**src/rtl/dgclk_pkg.sv**
```systemverilog
// Shared definitions for the digital clock: controller state encoding
// and the field limits/widths used by the controller and time counter.
package dgclk_pkg;

   typedef enum logic [1:0] {
      RUN     = 2'd0,
      SET_HR  = 2'd1,
      SET_MIN = 2'd2
   } state_t;

   localparam int HR_MAX  = 23;
   localparam int MIN_MAX = 59;
   localparam int SEC_MAX = 59;

   localparam int HR_W  = 5;
   localparam int MIN_W = 6;
   localparam int SEC_W = 6;

endpackage

```
**src/rtl/dgclk_prescaler.sv**
```systemverilog
// Free-running modulo-DIV counter with a synchronous clear.
// wrap flags the last count of each period (cnt == DIV-1).
module dgclk_prescaler #(
   parameter  int DIV = 50000000,
   localparam int CW  = (DIV > 1) ? $clog2(DIV) : 1
) (
   input  logic          clk,
   input  logic          rst,
   input  logic          clr,
   output logic [CW-1:0] cnt,
   output logic          wrap
);

   logic [CW-1:0] cnt_reg;

   assign cnt  = cnt_reg;
   assign wrap = (cnt_reg == CW'(DIV - 1));

   // Count 0..DIV-1 and wrap explicitly; clear restarts the period at 0.
   always_ff @(posedge clk) begin
      if (rst || clr) begin
         cnt_reg <= '0;
      end else if (wrap) begin
         cnt_reg <= '0;
      end else begin
         cnt_reg <= cnt_reg + CW'(1);
      end
   end

endmodule

```
**src/rtl/dgclk_ctrl.sv**
```systemverilog
// Mode/edit controller for the digital clock: produces the 1 Hz advance
// enable in RUN, lets the user edit hours then minutes with two buttons,
// and commits the edited time with a one-cycle load strobe. An edit left
// idle for TIMEOUT_S seconds is abandoned without loading.
module dgclk_ctrl
   import dgclk_pkg::*;
#(
   parameter int CLK_DIV   = 50000000,
   parameter int TIMEOUT_S = 10
) (
   input  logic             clk,
   input  logic             rst,
   input  logic             btn_mode,
   input  logic             btn_inc,
   input  logic [HR_W-1:0]  cur_hr,
   input  logic [MIN_W-1:0] cur_min,
   output logic             sec_tick,
   output logic             load,
   output logic [HR_W-1:0]  ld_hr,
   output logic [MIN_W-1:0] ld_min,
   output logic [1:0]       mode,
   output logic             blink
);

   localparam int CNT_W  = (CLK_DIV > 1) ? $clog2(CLK_DIV) : 1;
   localparam int IDLE_W = $clog2(TIMEOUT_S + 1);

   state_t             state_reg, state_next;
   logic [HR_W-1:0]    edit_hr_reg, edit_hr_next;
   logic [MIN_W-1:0]   edit_min_reg, edit_min_next;
   logic [IDLE_W-1:0]  idle_cnt_reg, idle_cnt_next;
   logic               load_reg, load_next;
   logic [HR_W-1:0]    ld_hr_reg, ld_hr_next;
   logic [MIN_W-1:0]   ld_min_reg, ld_min_next;
   logic               btn_mode_prev_reg, btn_inc_prev_reg;

   logic [CNT_W-1:0]   cnt;
   logic               wrap;
   logic               mode_press, inc_press, timeout, state_change;

   // Period restarts on every state change so RUN always begins at cnt 0,
   // which keeps the first tick away from the load cycle.
   dgclk_prescaler #(
      .DIV (CLK_DIV)
   ) u_prescaler (
      .clk  (clk),
      .rst  (rst),
      .clr  (state_change),
      .cnt  (cnt),
      .wrap (wrap)
   );

   assign mode_press   = btn_mode & ~btn_mode_prev_reg;
   assign inc_press    = btn_inc & ~btn_inc_prev_reg;
   assign timeout      = wrap && (idle_cnt_reg == IDLE_W'(TIMEOUT_S - 1));
   assign state_change = (state_next != state_reg);

   assign sec_tick = (state_reg == RUN) && wrap;
   assign blink    = (state_reg != RUN) && (cnt < CNT_W'(CLK_DIV / 2));
   assign mode     = state_reg;
   assign load     = load_reg;
   assign ld_hr    = ld_hr_reg;
   assign ld_min   = ld_min_reg;

   // State, edit buffer, idle timer, load strobe and button history.
   always_ff @(posedge clk) begin
      if (rst) begin
         state_reg         <= RUN;
         edit_hr_reg       <= '0;
         edit_min_reg      <= '0;
         idle_cnt_reg      <= '0;
         load_reg          <= 1'b0;
         ld_hr_reg         <= '0;
         ld_min_reg        <= '0;
         btn_mode_prev_reg <= 1'b0;
         btn_inc_prev_reg  <= 1'b0;
      end else begin
         state_reg         <= state_next;
         edit_hr_reg       <= edit_hr_next;
         edit_min_reg      <= edit_min_next;
         idle_cnt_reg      <= idle_cnt_next;
         load_reg          <= load_next;
         ld_hr_reg         <= ld_hr_next;
         ld_min_reg        <= ld_min_next;
         btn_mode_prev_reg <= btn_mode;
         btn_inc_prev_reg  <= btn_inc;
      end
   end

   // Next state and edits; mode press beats timeout, which beats inc press.
   always_comb begin
      state_next    = state_reg;
      edit_hr_next  = edit_hr_reg;
      edit_min_next = edit_min_reg;
      load_next     = 1'b0;
      ld_hr_next    = '0;
      ld_min_next   = '0;
      case (state_reg)
         RUN: begin
            if (mode_press) begin
               state_next    = SET_HR;
               edit_hr_next  = cur_hr;
               edit_min_next = cur_min;
            end
         end
         SET_HR: begin
            if (mode_press) begin
               state_next = SET_MIN;
            end else if (timeout) begin
               state_next = RUN;
            end else if (inc_press) begin
               edit_hr_next = (edit_hr_reg == HR_W'(HR_MAX)) ? '0
                                                             : edit_hr_reg + HR_W'(1);
            end
         end
         SET_MIN: begin
            if (mode_press) begin
               state_next  = RUN;
               load_next   = 1'b1;
               ld_hr_next  = edit_hr_reg;
               ld_min_next = edit_min_reg;
            end else if (timeout) begin
               state_next = RUN;
            end else if (inc_press) begin
               edit_min_next = (edit_min_reg == MIN_W'(MIN_MAX)) ? '0
                                                                 : edit_min_reg + MIN_W'(1);
            end
         end
         default: begin
            state_next = RUN;
         end
      endcase
   end

   // Idle timer counts whole seconds without a press while editing.
   always_comb begin
      idle_cnt_next = idle_cnt_reg;
      if (state_change || (state_reg == RUN)) begin
         idle_cnt_next = '0;
      end else if (mode_press || inc_press) begin
         idle_cnt_next = '0;
      end else if (wrap) begin
         idle_cnt_next = (idle_cnt_reg == IDLE_W'(TIMEOUT_S)) ? '0
                                                              : idle_cnt_reg + IDLE_W'(1);
      end
   end

endmodule

```
**config.mk**
```make
export PLATFORM = ihp-sg13g2
export DESIGN_NAME = dgclk_ctrl
export DESIGN_NICKNAME = d
export VERILOG_FILES = /design/src/rtl/dgclk_pkg.sv /design/src/rtl/dgclk_prescaler.sv /design/src/rtl/dgclk_ctrl.sv
export SDC_FILE = /design/constraint.sdc
export NUM_CORES = 1
export LEC_CHECK = 0
export ABC_CLOCK_PERIOD_IN_PS = 2930
export BUFFER_PORTS_ARGS = -buffer_cell sg13g2_buf_1
export CAP_MARGIN = 20
export CORE_ASPECT_RATIO = 0.6
export CORE_MARGIN = 24
export CORE_UTILIZATION = 49
export CTS_CLUSTER_SIZE = 5
export DETAILED_ROUTE_END_ITERATION = 12
export PLACE_DENSITY = 0.68
export SLEW_MARGIN = 10
export SYNTH_ARGS = -nofsm -noshare
export SYNTH_HDL_FRONTEND = slang
export SYNTH_SLANG_ARGS = --single-unit
```
**constraint.sdc**
```tcl
create_clock -name clk -period 2.93 [get_ports clk]
set_clock_uncertainty 0.2 [all_clocks]
set_input_delay 0.586 -clock clk [delete_from_list [all_inputs] [get_ports clk]]
set_output_delay 0.586 -clock clk [all_outputs]
set_load 0.02 [all_outputs]
```
==> results of run 1 <==
==> critical path: stages, from the launching register on <==
cell and delay (ns):
dfrbpq_1 0.23, nor4_2 0.21, nand4_1 0.21, or4_1 0.33, nor3_1 0.11, buf_1 0.15
==> layer usage <==
layer / track usage / part of all wire / vias to the layer above
Metal4: 0.000786 / 0.019 / 0
Metal1: - / - / 1328
Metal2: 0.125 / 0.46 / 1047
Metal3: 0.107 / 0.52 / 31
Metal5: 0 / 0 / -
==> cell type report <==
cell class / instances / area (sq um)
Fill cell: 554 / 3800
Timing Repair Buffer: 41 / 298
Multi-Input combinational cell: 246 / 2410
Clock inverter: 7 / 38.1
Inverter: 16 / 87.1
Sequential cell: 57 / 2790
Tie cell: 57 / 414
Clock buffer: 17 / 392
==> through the flow <==
| stage | worst slack (ns) | instances | utilization | power, uW |
|---|---|---|---|---|
| 5_1_grt | 0.420 | 441 | 0.629 | 1890 |
| 3_5_place_dp | 0.911 | 417 | 0.587 | 1170 |
| 3_3_place_gp | 0.963 | 417 | 0.587 | 1170 |
| 6_report | 0.575 | 441 | 0.629 | 1820 |
| 4_1_cts | 0.553 | 441 | 0.629 | 1840 |
| 2_1_floorplan | 1.05 | 386 | - | 1150 |
==> path summary, 6_finish.rpt <==
path | to | depth (start not counted)
min | ld_hr[3] | 1
max reg2reg | edit_min_reg[3] | 7
min reg2reg | ld_hr[3] | 1
max | sec_tick | 5
==> report_power, final <==
part | switching [uW] | internal, uW
combinational | 47.0 | 26.0
sequential | 13.7 | 1070
clock | 244 | 418
total | 305 | 1520
==> logic make-up (layout without fill, tap and decap cells) <==
group                     after synthesis  count (layout)  share of synthesized area
and+or+nand+nor                       167             167                      0.280
DFF                                    57              57                      0.515
AOI/OAI and AO/OA                      52              52                     0.0917
buffers and inverters                  26              81                     0.0378
xor gates and xnor gates               25              25                     0.0670
muxes                                   2               2                    0.00670
other                                   1              57                    0.00134
==> cell usage in the layout, fill, tap and decap left out, types with 12 or more instances in the layout <==
cell	netlist	layout
xnor2_1	14	14
buf_1	4	41
nor3_1	14	14
nand4_1	13	13
inv_1	16	23
buf_8	2	16
dfrbpq_1	57	57
nor2b_1	12	12
tiehi	1	57
nand3_1	14	14
and2_1	17	17
nand2_1	24	24
nor2_1	40	40
a21oi_1	27	27
o21ai_1	19	19
==> results.toml, run 1 <==
[detailed_routing]
totalWireLength_um = 9360
via_count = 2406
drc_errors = 0
viasPerCell = 5.46
drtPass1Iterations = 4
metal2_length_um = 4320
wl_metal3_um = 4860
wl_metal4_um = 174
ant_nets = 0
dr.first_iter.drc_count = 124
wire_per_inst_um = 21.2

[synthesis]
synth_cells = 330
synth.area.top_cells = "dfrbpq_1 52%, nor2_1 5.4%, a21oi_1 4.5%, xnor2_1 3.7%, nand2_1 3.2%"
synth.cells.most_frequent = "57 x dfrbpq_1, 40 x nor2_1, 27 x a21oi_1, 24 x nand2_1, 19 x o21ai_1"
yosysWarnings = 1
synth_most_common_cell = "dfrbpq_1"
synth_top_area_frac = 0.515
synthFlopType = "dfrbpq_1"
ys_seq_area_frac = 0.515
synth_top_area_cell = "dfrbpq_1"
syn_area_per_cell_sq_um = 16.4
synth.ff_latch_count = 57
syn_area_sq_mm = 0.00542
yosysUniqueCellTypes = 32

[cells_and_area]
largest_register_ff_count = 26
final_cell_area_sq_mm = 0.00644
area_delta_synth_final_pct = 18.7
drive_gt1_frac = 0.0499
num_antenna_cells = 0
finalNetCount = 451

[pwr]
power_leakage_uw = 0.260
irDropWorstVdd_uv = 1730
powerDensity_mw_per_mm2 = 283

[place]
port_buffers = 30
place_congestion = 0.491
place_area_sq_mm = 0.00601
dpl.hpwl_um = 7100

[sta]
fanout_violations = 1
slew_violations = 0
setup_viol = 0
fin_hold_ws_ns = 0.103
tightest_slew_ns = 0.516
rsz0062_at_grt = "no"
post-route-period-util = 0.804
report.final.hold_viol_count = 0
slew_headroom = 0.794
fin_crit_ns = 2.35
fmax_mhz = 425
tns_ns = 0

[floorplan]
well_tap_count = 0
dieArea_sq_mm = 0.0238
initial_utilization = 0.530
die_w_um = 184
die_h_um = 129
ioPinCount = 31
core_area_sq_mm = 0.0102
rows = 20

[cts]
cts_root_buf = "buf_4"
cts_hold_buf = 0
htreeDepth = 4
cts_buffer_depth = 2
clkLatencyLatePin_ns = 0.33
cts_tree = "done"
path_clk_slew_ns = 0.03
cts_resized = 0
cts_sinks = 57
postCtsSetupBuffers = 0
cts-buffers-inserted = 17

[critical_path]
cp_max_fo = 6
cp-start-kind = "flip-flop"
regToRegSetupSlack_ns = 0.97
cp_data_required_time_ns = 2.14
crit_type = "flip-flop to primary output"
regToRegStartpoint = "u_prescaler.cnt[0]"
arrival_ns = 1.57
crit_path_end_kind = "primary output"
crit_path_start = "u_prescaler.cnt[7]"

[run]
max_cap_viol_count = 0

[grt]
antenna_found_initial = 0
grt_pass1_wl_um = 15400
grt_max_degree = 17
grt_usage = 0.0578
overflow = 0
grt_pass1_vias = 2557

[status]
status = "finished, violations left"
violations = "max-fanout violations"

[min_path]
min_from = "edit_hr_reg[3]"
hp-class = "flip-flop to flip-flop"
Note: power is estimated with default switching activity, not from simulation.
==> inputs of run 2 (changes only) <==
--- a/config.mk
+++ b/config.mk
@@ -5,7 +5,7 @@
 export SDC_FILE = /design/constraint.sdc
 export NUM_CORES = 1
 export LEC_CHECK = 0
-export ABC_CLOCK_PERIOD_IN_PS = 2930
+export ABC_CLOCK_PERIOD_IN_PS = 2200
 export BUFFER_PORTS_ARGS = -buffer_cell sg13g2_buf_1
 export CAP_MARGIN = 20
 export CORE_ASPECT_RATIO = 0.6
==> constraint.sdc (replaced) <==
create_clock -name clk -period 2.2 [get_ports clk]
set_clock_uncertainty 0.2 [all_clocks]
set_input_delay 0.44 -clock clk [delete_from_list [all_inputs] [get_ports clk]]
set_output_delay 0.44 -clock clk [all_outputs]
set_load 0.02 [all_outputs]
==> run 2 against run 1 <==
Net effect: the run still ends with max-fanout violations unresolved; worst setup slack lost 0.44 ns; first-iteration DRC count shrank 4.0%; global-route usage shrank 0.076 points; die area is the same; non-clock buffer count grew 9; critical path depth is the same; cell count grew 2.0%; hold slack lost 0.0087 ns; wire length grew 0.97%; via count grew 1.7%; count of clock-buffer cells in the layout is the same; critical endpoint unchanged; highest routed layer unchanged.
==> results.toml, run 2 (synthesized netlist as in run 1, its figures left out) <==
[sta]
fanout_violations = 1
fin_crit_ns = 2.06
fmax_mhz = 484
slew_headroom = 0.868
post-route-period-util = 0.939
tightest_slew_ns = 0.331
fin_hold_ws_ns = 0.0942
report.final.hold_viol_count = 0
slew_violations = 0
rsz0062_at_grt = "yes"
setup_viol = 0

[grt]
top_usage_layer = "Metal2"
antenna_found_initial = 0
metal4_usage = 0
grt_pass1_wl_um = 15400
overflow = 0
grt_max_degree = 17
use_metal2 = 0.125
use_metal3 = 0.105
grt_usage = 0.0570
grt_pass1_vias = 2602

[detailed_routing]
drtPass1Iterations = 4
via_count = 2447
drc_errors = 0
totalWireLength_um = 9450
dr.first_iter.drc_count = 119
viasPerCell = 5.44
wire_per_inst_um = 21.0
ant_nets = 0

[floorplan]
initial_utilization = 0.530
die_h_um = 129
ioPinCount = 31
rows = 20
core_area_sq_mm = 0.0102
dieArea_sq_mm = 0.0238
well_tap_count = 0
die_w_um = 184

[pwr]
power_leakage_uw = 0.260
powerDensity_mw_per_mm2 = 371
irDropWorstVdd_uv = 5930

[cts]
cts_sinks = 57
cts_buffer_depth = 2
path_clk_slew_ns = 0.03
cts_root_buf = "buf_4"
cts_tree = "done"
cts-buffers-inserted = 17
htreeDepth = 4
cts_hold_buf = 0
clkLatencyLatePin_ns = 0.32

[cells_and_area]
finalNetCount = 460
utilization = 0.636
area_delta_synth_final_pct = 20.1
largest_register_ff_count = 26
final_cell_mix = "57 x tiehi, 56 x dfrbpq_1, 47 x buf_1, 40 x nor2_1, 27 x a21oi_1"
final_common_cell = "tiehi"
num_antenna_cells = 0
drive_gt1_frac = 0.0600

[place]
port_buffers = 30
place_congestion = 0.488
dpl.hpwl_um = 7250

[min_path]
hp-class = "input pin to flip-flop"

[run]
max_cap_viol_count = 0

[status]
status = "finished, violations left"
violations = "max-fanout violations"

[critical_path]
cp-start-kind = "flip-flop"
crit_type = "flip-flop to primary output"
cp_max_fo = 5
cp_data_required_time_ns = 1.56
arrival_ns = 1.42
crit_path_end_kind = "primary output"
## run 2: cell count changes in the layout (fill, tap and decap cells not counted), sizes merged
cell and change:
buf +9
## run 2: path summary, 6_finish.rpt
path                        from            endpoint  slack, ns  cells past startpoint
max reg2reg  u_prescaler.cnt[23]      edit_hr_reg[2]       0.42                      7
min                      btn_inc    btn_inc_prev_reg       0.09                      2
max           u_prescaler.cnt[8]            sec_tick       0.14                      5
min reg2reg   u_prescaler.cnt[0]  u_prescaler.cnt[0]       0.10                      1
## run 2: final cells by class
| class | instances | area (sq um) |
|---|---|---|
| flip-flops and latches | 57 | 2790 |
| inverters | 16 | 87.1 |
| multi-input cells | 246 | 2420 |
| fillers | 536 | 3720 |
| repair buffers | 50 | 368 |
| tie cells | 57 | 414 |
| clock buffers | 17 | 392 |
| clock inverters | 7 | 38.1 |
## run 2: critical path: stages, from the launching register on
cell,delay [ns]
dfrbpq_1,0.22
nor4_2,0.19
nand4_1,0.16
or4_1,0.30
nor3_1,0.10
buf_2,0.13
## run 2: layer usage
| metal | wire, um | vias to the layer above |
|---|---|---|
| Metal5 | 0 | - |
| Metal4 | 108 | 0 |
| Metal3 | 4670 | 27 |
| Metal2 | 4670 | 1077 |
| Metal1 | - | 1343 |
## run 2: power by group
group / internal, uW / switching (uW)
Sequential: 1430 / 18.9
Clock: 555 / 316
Combinational: 35.2 / 63.4
## run 2: timing repair
item                                    CTS  global route
setup buffers                             0             6
endpoints found under the setup margin    0             2
resized for setup                         0             4
## run 2: stage by stage
stage | total power, uW | TNS, ns | instances | area, sq um | setup WS (ns)
detailed placement | 1560 | 0 | 420 | 6030 | 0.371
CTS | 2430 | 0 | 444 | 6460 | 0.0167
global route | 2500 | -0.0246 | 450 | 6510 | -0.0246
floorplan | 1530 | 0 | 386 | 5830 | 0.461
finish | 2420 | 0 | 450 | 6510 | 0.135
global placement | 1550 | 0 | 420 | 6030 | 0.388
==> inputs of run 3 (changes only) <==
--- a/config.mk
+++ b/config.mk
@@ -17,4 +17,5 @@
 export SLEW_MARGIN = 10
 export SYNTH_ARGS = -nofsm -noshare
 export SYNTH_HDL_FRONTEND = slang
+export SYNTH_HIERARCHICAL = 1
 export SYNTH_SLANG_ARGS = --single-unit
==> run 3 against run 2 <==
Net effect: the run still ends with max-fanout violations unresolved; combinational power is 2.1% lower; clock power is 1% lower; cell area shrank 1.5%; cell count is 3.1% lower; first-iteration DRC count is 50% lower; total power down 0.79%; largest cell class unchanged.
==> results.toml, run 3 <==
[synthesis]
ys_seq_area_frac = 0.520
synth_cells = 322
synth_most_common_cell = "dfrbpq_1"
synth_top_area_frac = 0.520
syn_area_sq_mm = 0.00537
yosysUniqueCellTypes = 31
syn_area_per_cell_sq_um = 16.7
synth.cells.most_frequent = "57 x dfrbpq_1, 45 x nor2_1, 22 x nand2_1, 19 x a21oi_1"
synthFlopType = "dfrbpq_1"
synth.ff_latch_count = 57
yosysWarnings = 4
synth.area.top_cells = "dfrbpq_1 52%, nor2_1 6.1%, xor2_1 4.9%, a21oi_1 3.2%, and2_1 3.0%"
synth_top_area_cell = "dfrbpq_1"

[detailed_routing]
wl_metal3_um = 4270
metal2_length_um = 4320
wire_per_inst_um = 20.1
totalWireLength_um = 8750
ant_nets = 0
viasPerCell = 5.46
dr.first_iter.drc_count = 59
via_count = 2380
drc_errors = 0
wl_metal4_um = 92
drtPass1Iterations = 5

[critical_path]
regToRegStartpoint = "u_prescaler/cnt[15]"
cp_max_fo = 7
critical_path_buf_inv_count = 2
rr_worst_depth = 11
regToRegSetupSlack_ns = 0.22
crit_path_end_kind = "primary output"
cp_slowest_cell = "dfrbpq_1"
cp_data_required_time_ns = 1.56
cp-start-kind = "flip-flop"
crit_path_max_incr_delay_ns = 0.22
crit_type = "flip-flop to primary output"
crit_family = "simple AND/OR/NAND/NOR gates"
r2r_end = "u_prescaler/cnt[2]"
arrival_ns = 1.44
crit_chain = "nand4_1 > nor3_2 > nand3_1 > nor2_2 > buf_4 > and2_1 > buf_2"

[cts]
path_clk_slew_ns = 0.03
htreeDepth = 4
cts_sinks = 57
cts_buffer_depth = 2
cts-buffers-inserted = 17
cts_tree = "done"
clkLatencyLatePin_ns = 0.33
cts_root_buf = "buf_4"
cts_hold_buf = 0

[cells_and_area]
final_cell_mix = "57 x tiehi, 52 x dfrbpq_1, 43 x nor2_1, 43 x buf_1, 22 x nand2_1"
num_antenna_cells = 0
utilization = 0.629
final_common_cell = "tiehi"
largest_register_ff_count = 26
finalNetCount = 446
drive_gt1_frac = 0.0780
fin_cells = 436
area_delta_synth_final_pct = 19.4

[sta]
report.final.hold_viol_count = 0
tightest_slew_ns = 0.354
fin_crit_ns = 2.08
fin_hold_ws_ns = 0.0803
fanout_violations = 1
slew_violations = 0
fmax_mhz = 480
slew_headroom = 0.859
tns_ns = 0
post-route-period-util = 0.947
setup_viol = 0
rsz0062_at_grt = "yes"

[pwr]
irDropWorstVdd_uv = 5060
total_power_uw = 2400
power_leakage_uw = 0.263
powerDensity_mw_per_mm2 = 374

[grt]
grt_usage = 0.0535
overflow = 0
grt_pass1_vias = 2477
antenna_found_initial = 0
grt_max_degree = 17
grt_pass1_wl_um = 14300

[status]
violations = "max-fanout violations"
status = "finished, violations left"

[floorplan]
initial_utilization = 0.527
dieArea_sq_mm = 0.0236
well_tap_count = 0
rows = 20
ioPinCount = 31
die_h_um = 129
core_area_sq_mm = 0.0102
die_w_um = 183

[min_path]
min_from = "edit_min_reg[2]"
hold_depth = 1
min_to = "ld_min[2]"
hp-class = "flip-flop to flip-flop"

[run]
max_cap_viol_count = 0

[place]
dp_cells = 410
place_congestion = 0.487
dpl.hpwl_um = 6720
port_buffers = 30
[run 3: changes by cell type after synthesis, sizes merged, moves of 3 or more]
cell    before  now
a21oi       29   19
nand3       14   17
nor2b       12    5
and4         4    1
a221oi       1    6
xnor2       14    7
nor2        40   47
nand3b       2    6
inv         16   11
xor2        11   18
o21ai       19   15
[run 3: kinds of logic after synthesis]
family	Yosys count	share of synthesized area
AO/OA/AOI/OAI	44	0.0824
flip-flops	57	0.520
AND/OR/NAND/NOR	171	0.285
XOR/XNOR	25	0.0676
buffers and inverters	23	0.0419
other	2	0.00270
[run 3: power by group]
| part | internal (uW) | switching [uW] | total (uW) |
|---|---|---|---|
| registers | 1430 | 14.4 | 1440 |
| clock network | 556 | 302 | 858 |
| logic | 32.6 | 63.9 | 96.5 |
| total | 2020 | 380 | 2400 |
[run 3: metal layers]
metal   GRT usage  vias up  part of all wire
Metal2      0.116     1019              0.49
Metal3     0.0994       36              0.49
Metal1          -     1320                 -
Metal4          0        5             0.011
Metal5          0        -            0.0067
[run 3: how the worst max path moves through the flow]
stage / from / depth (start not counted) / endpoint / slack (ns)
3_3_place_gp: u_prescaler/cnt[20] / 12 / u_prescaler/cnt[19] / 0.21
5_1_grt: u_prescaler/cnt[21] / 7 / sec_tick / -0.02
2_1_floorplan: u_prescaler/cnt[1] / 13 / u_prescaler/cnt[12] / 0.03
6_report: u_prescaler/cnt[15] / 7 / sec_tick / 0.12
4_1_cts: u_prescaler/cnt[12] / 7 / sec_tick / 0.01
3_5_place_dp: u_prescaler/cnt[12] / 12 / u_prescaler/cnt[19] / 0.12
[run 3: final cells by class]
cell class | instances | area, sq um
Sequential cell | 57 | 2800
Clock inverter | 7 | 38.1
Tie cell | 57 | 414
Multi-Input combinational cell | 240 | 2350
Clock buffer | 17 | 392
Timing Repair Buffer | 47 | 354
Fill cell | 543 | 3780
Inverter | 11 | 59.9
[run 3: what timing repair did]
action	4_1_cts	5_1_grt
setup buffers	0	2
endpoints found under the setup margin	1	24
gates resized for setup	1	12
pin swaps	1	3
[run 3: through the flow]
stage	area [sq um]	worst slack (ns)
after floorplan	5770	0.0306
after global placement	5930	0.210
after detailed placement	5930	0.123
after CTS	6360	0.0123
after global routing	6410	-0.0233
final	6410	0.116
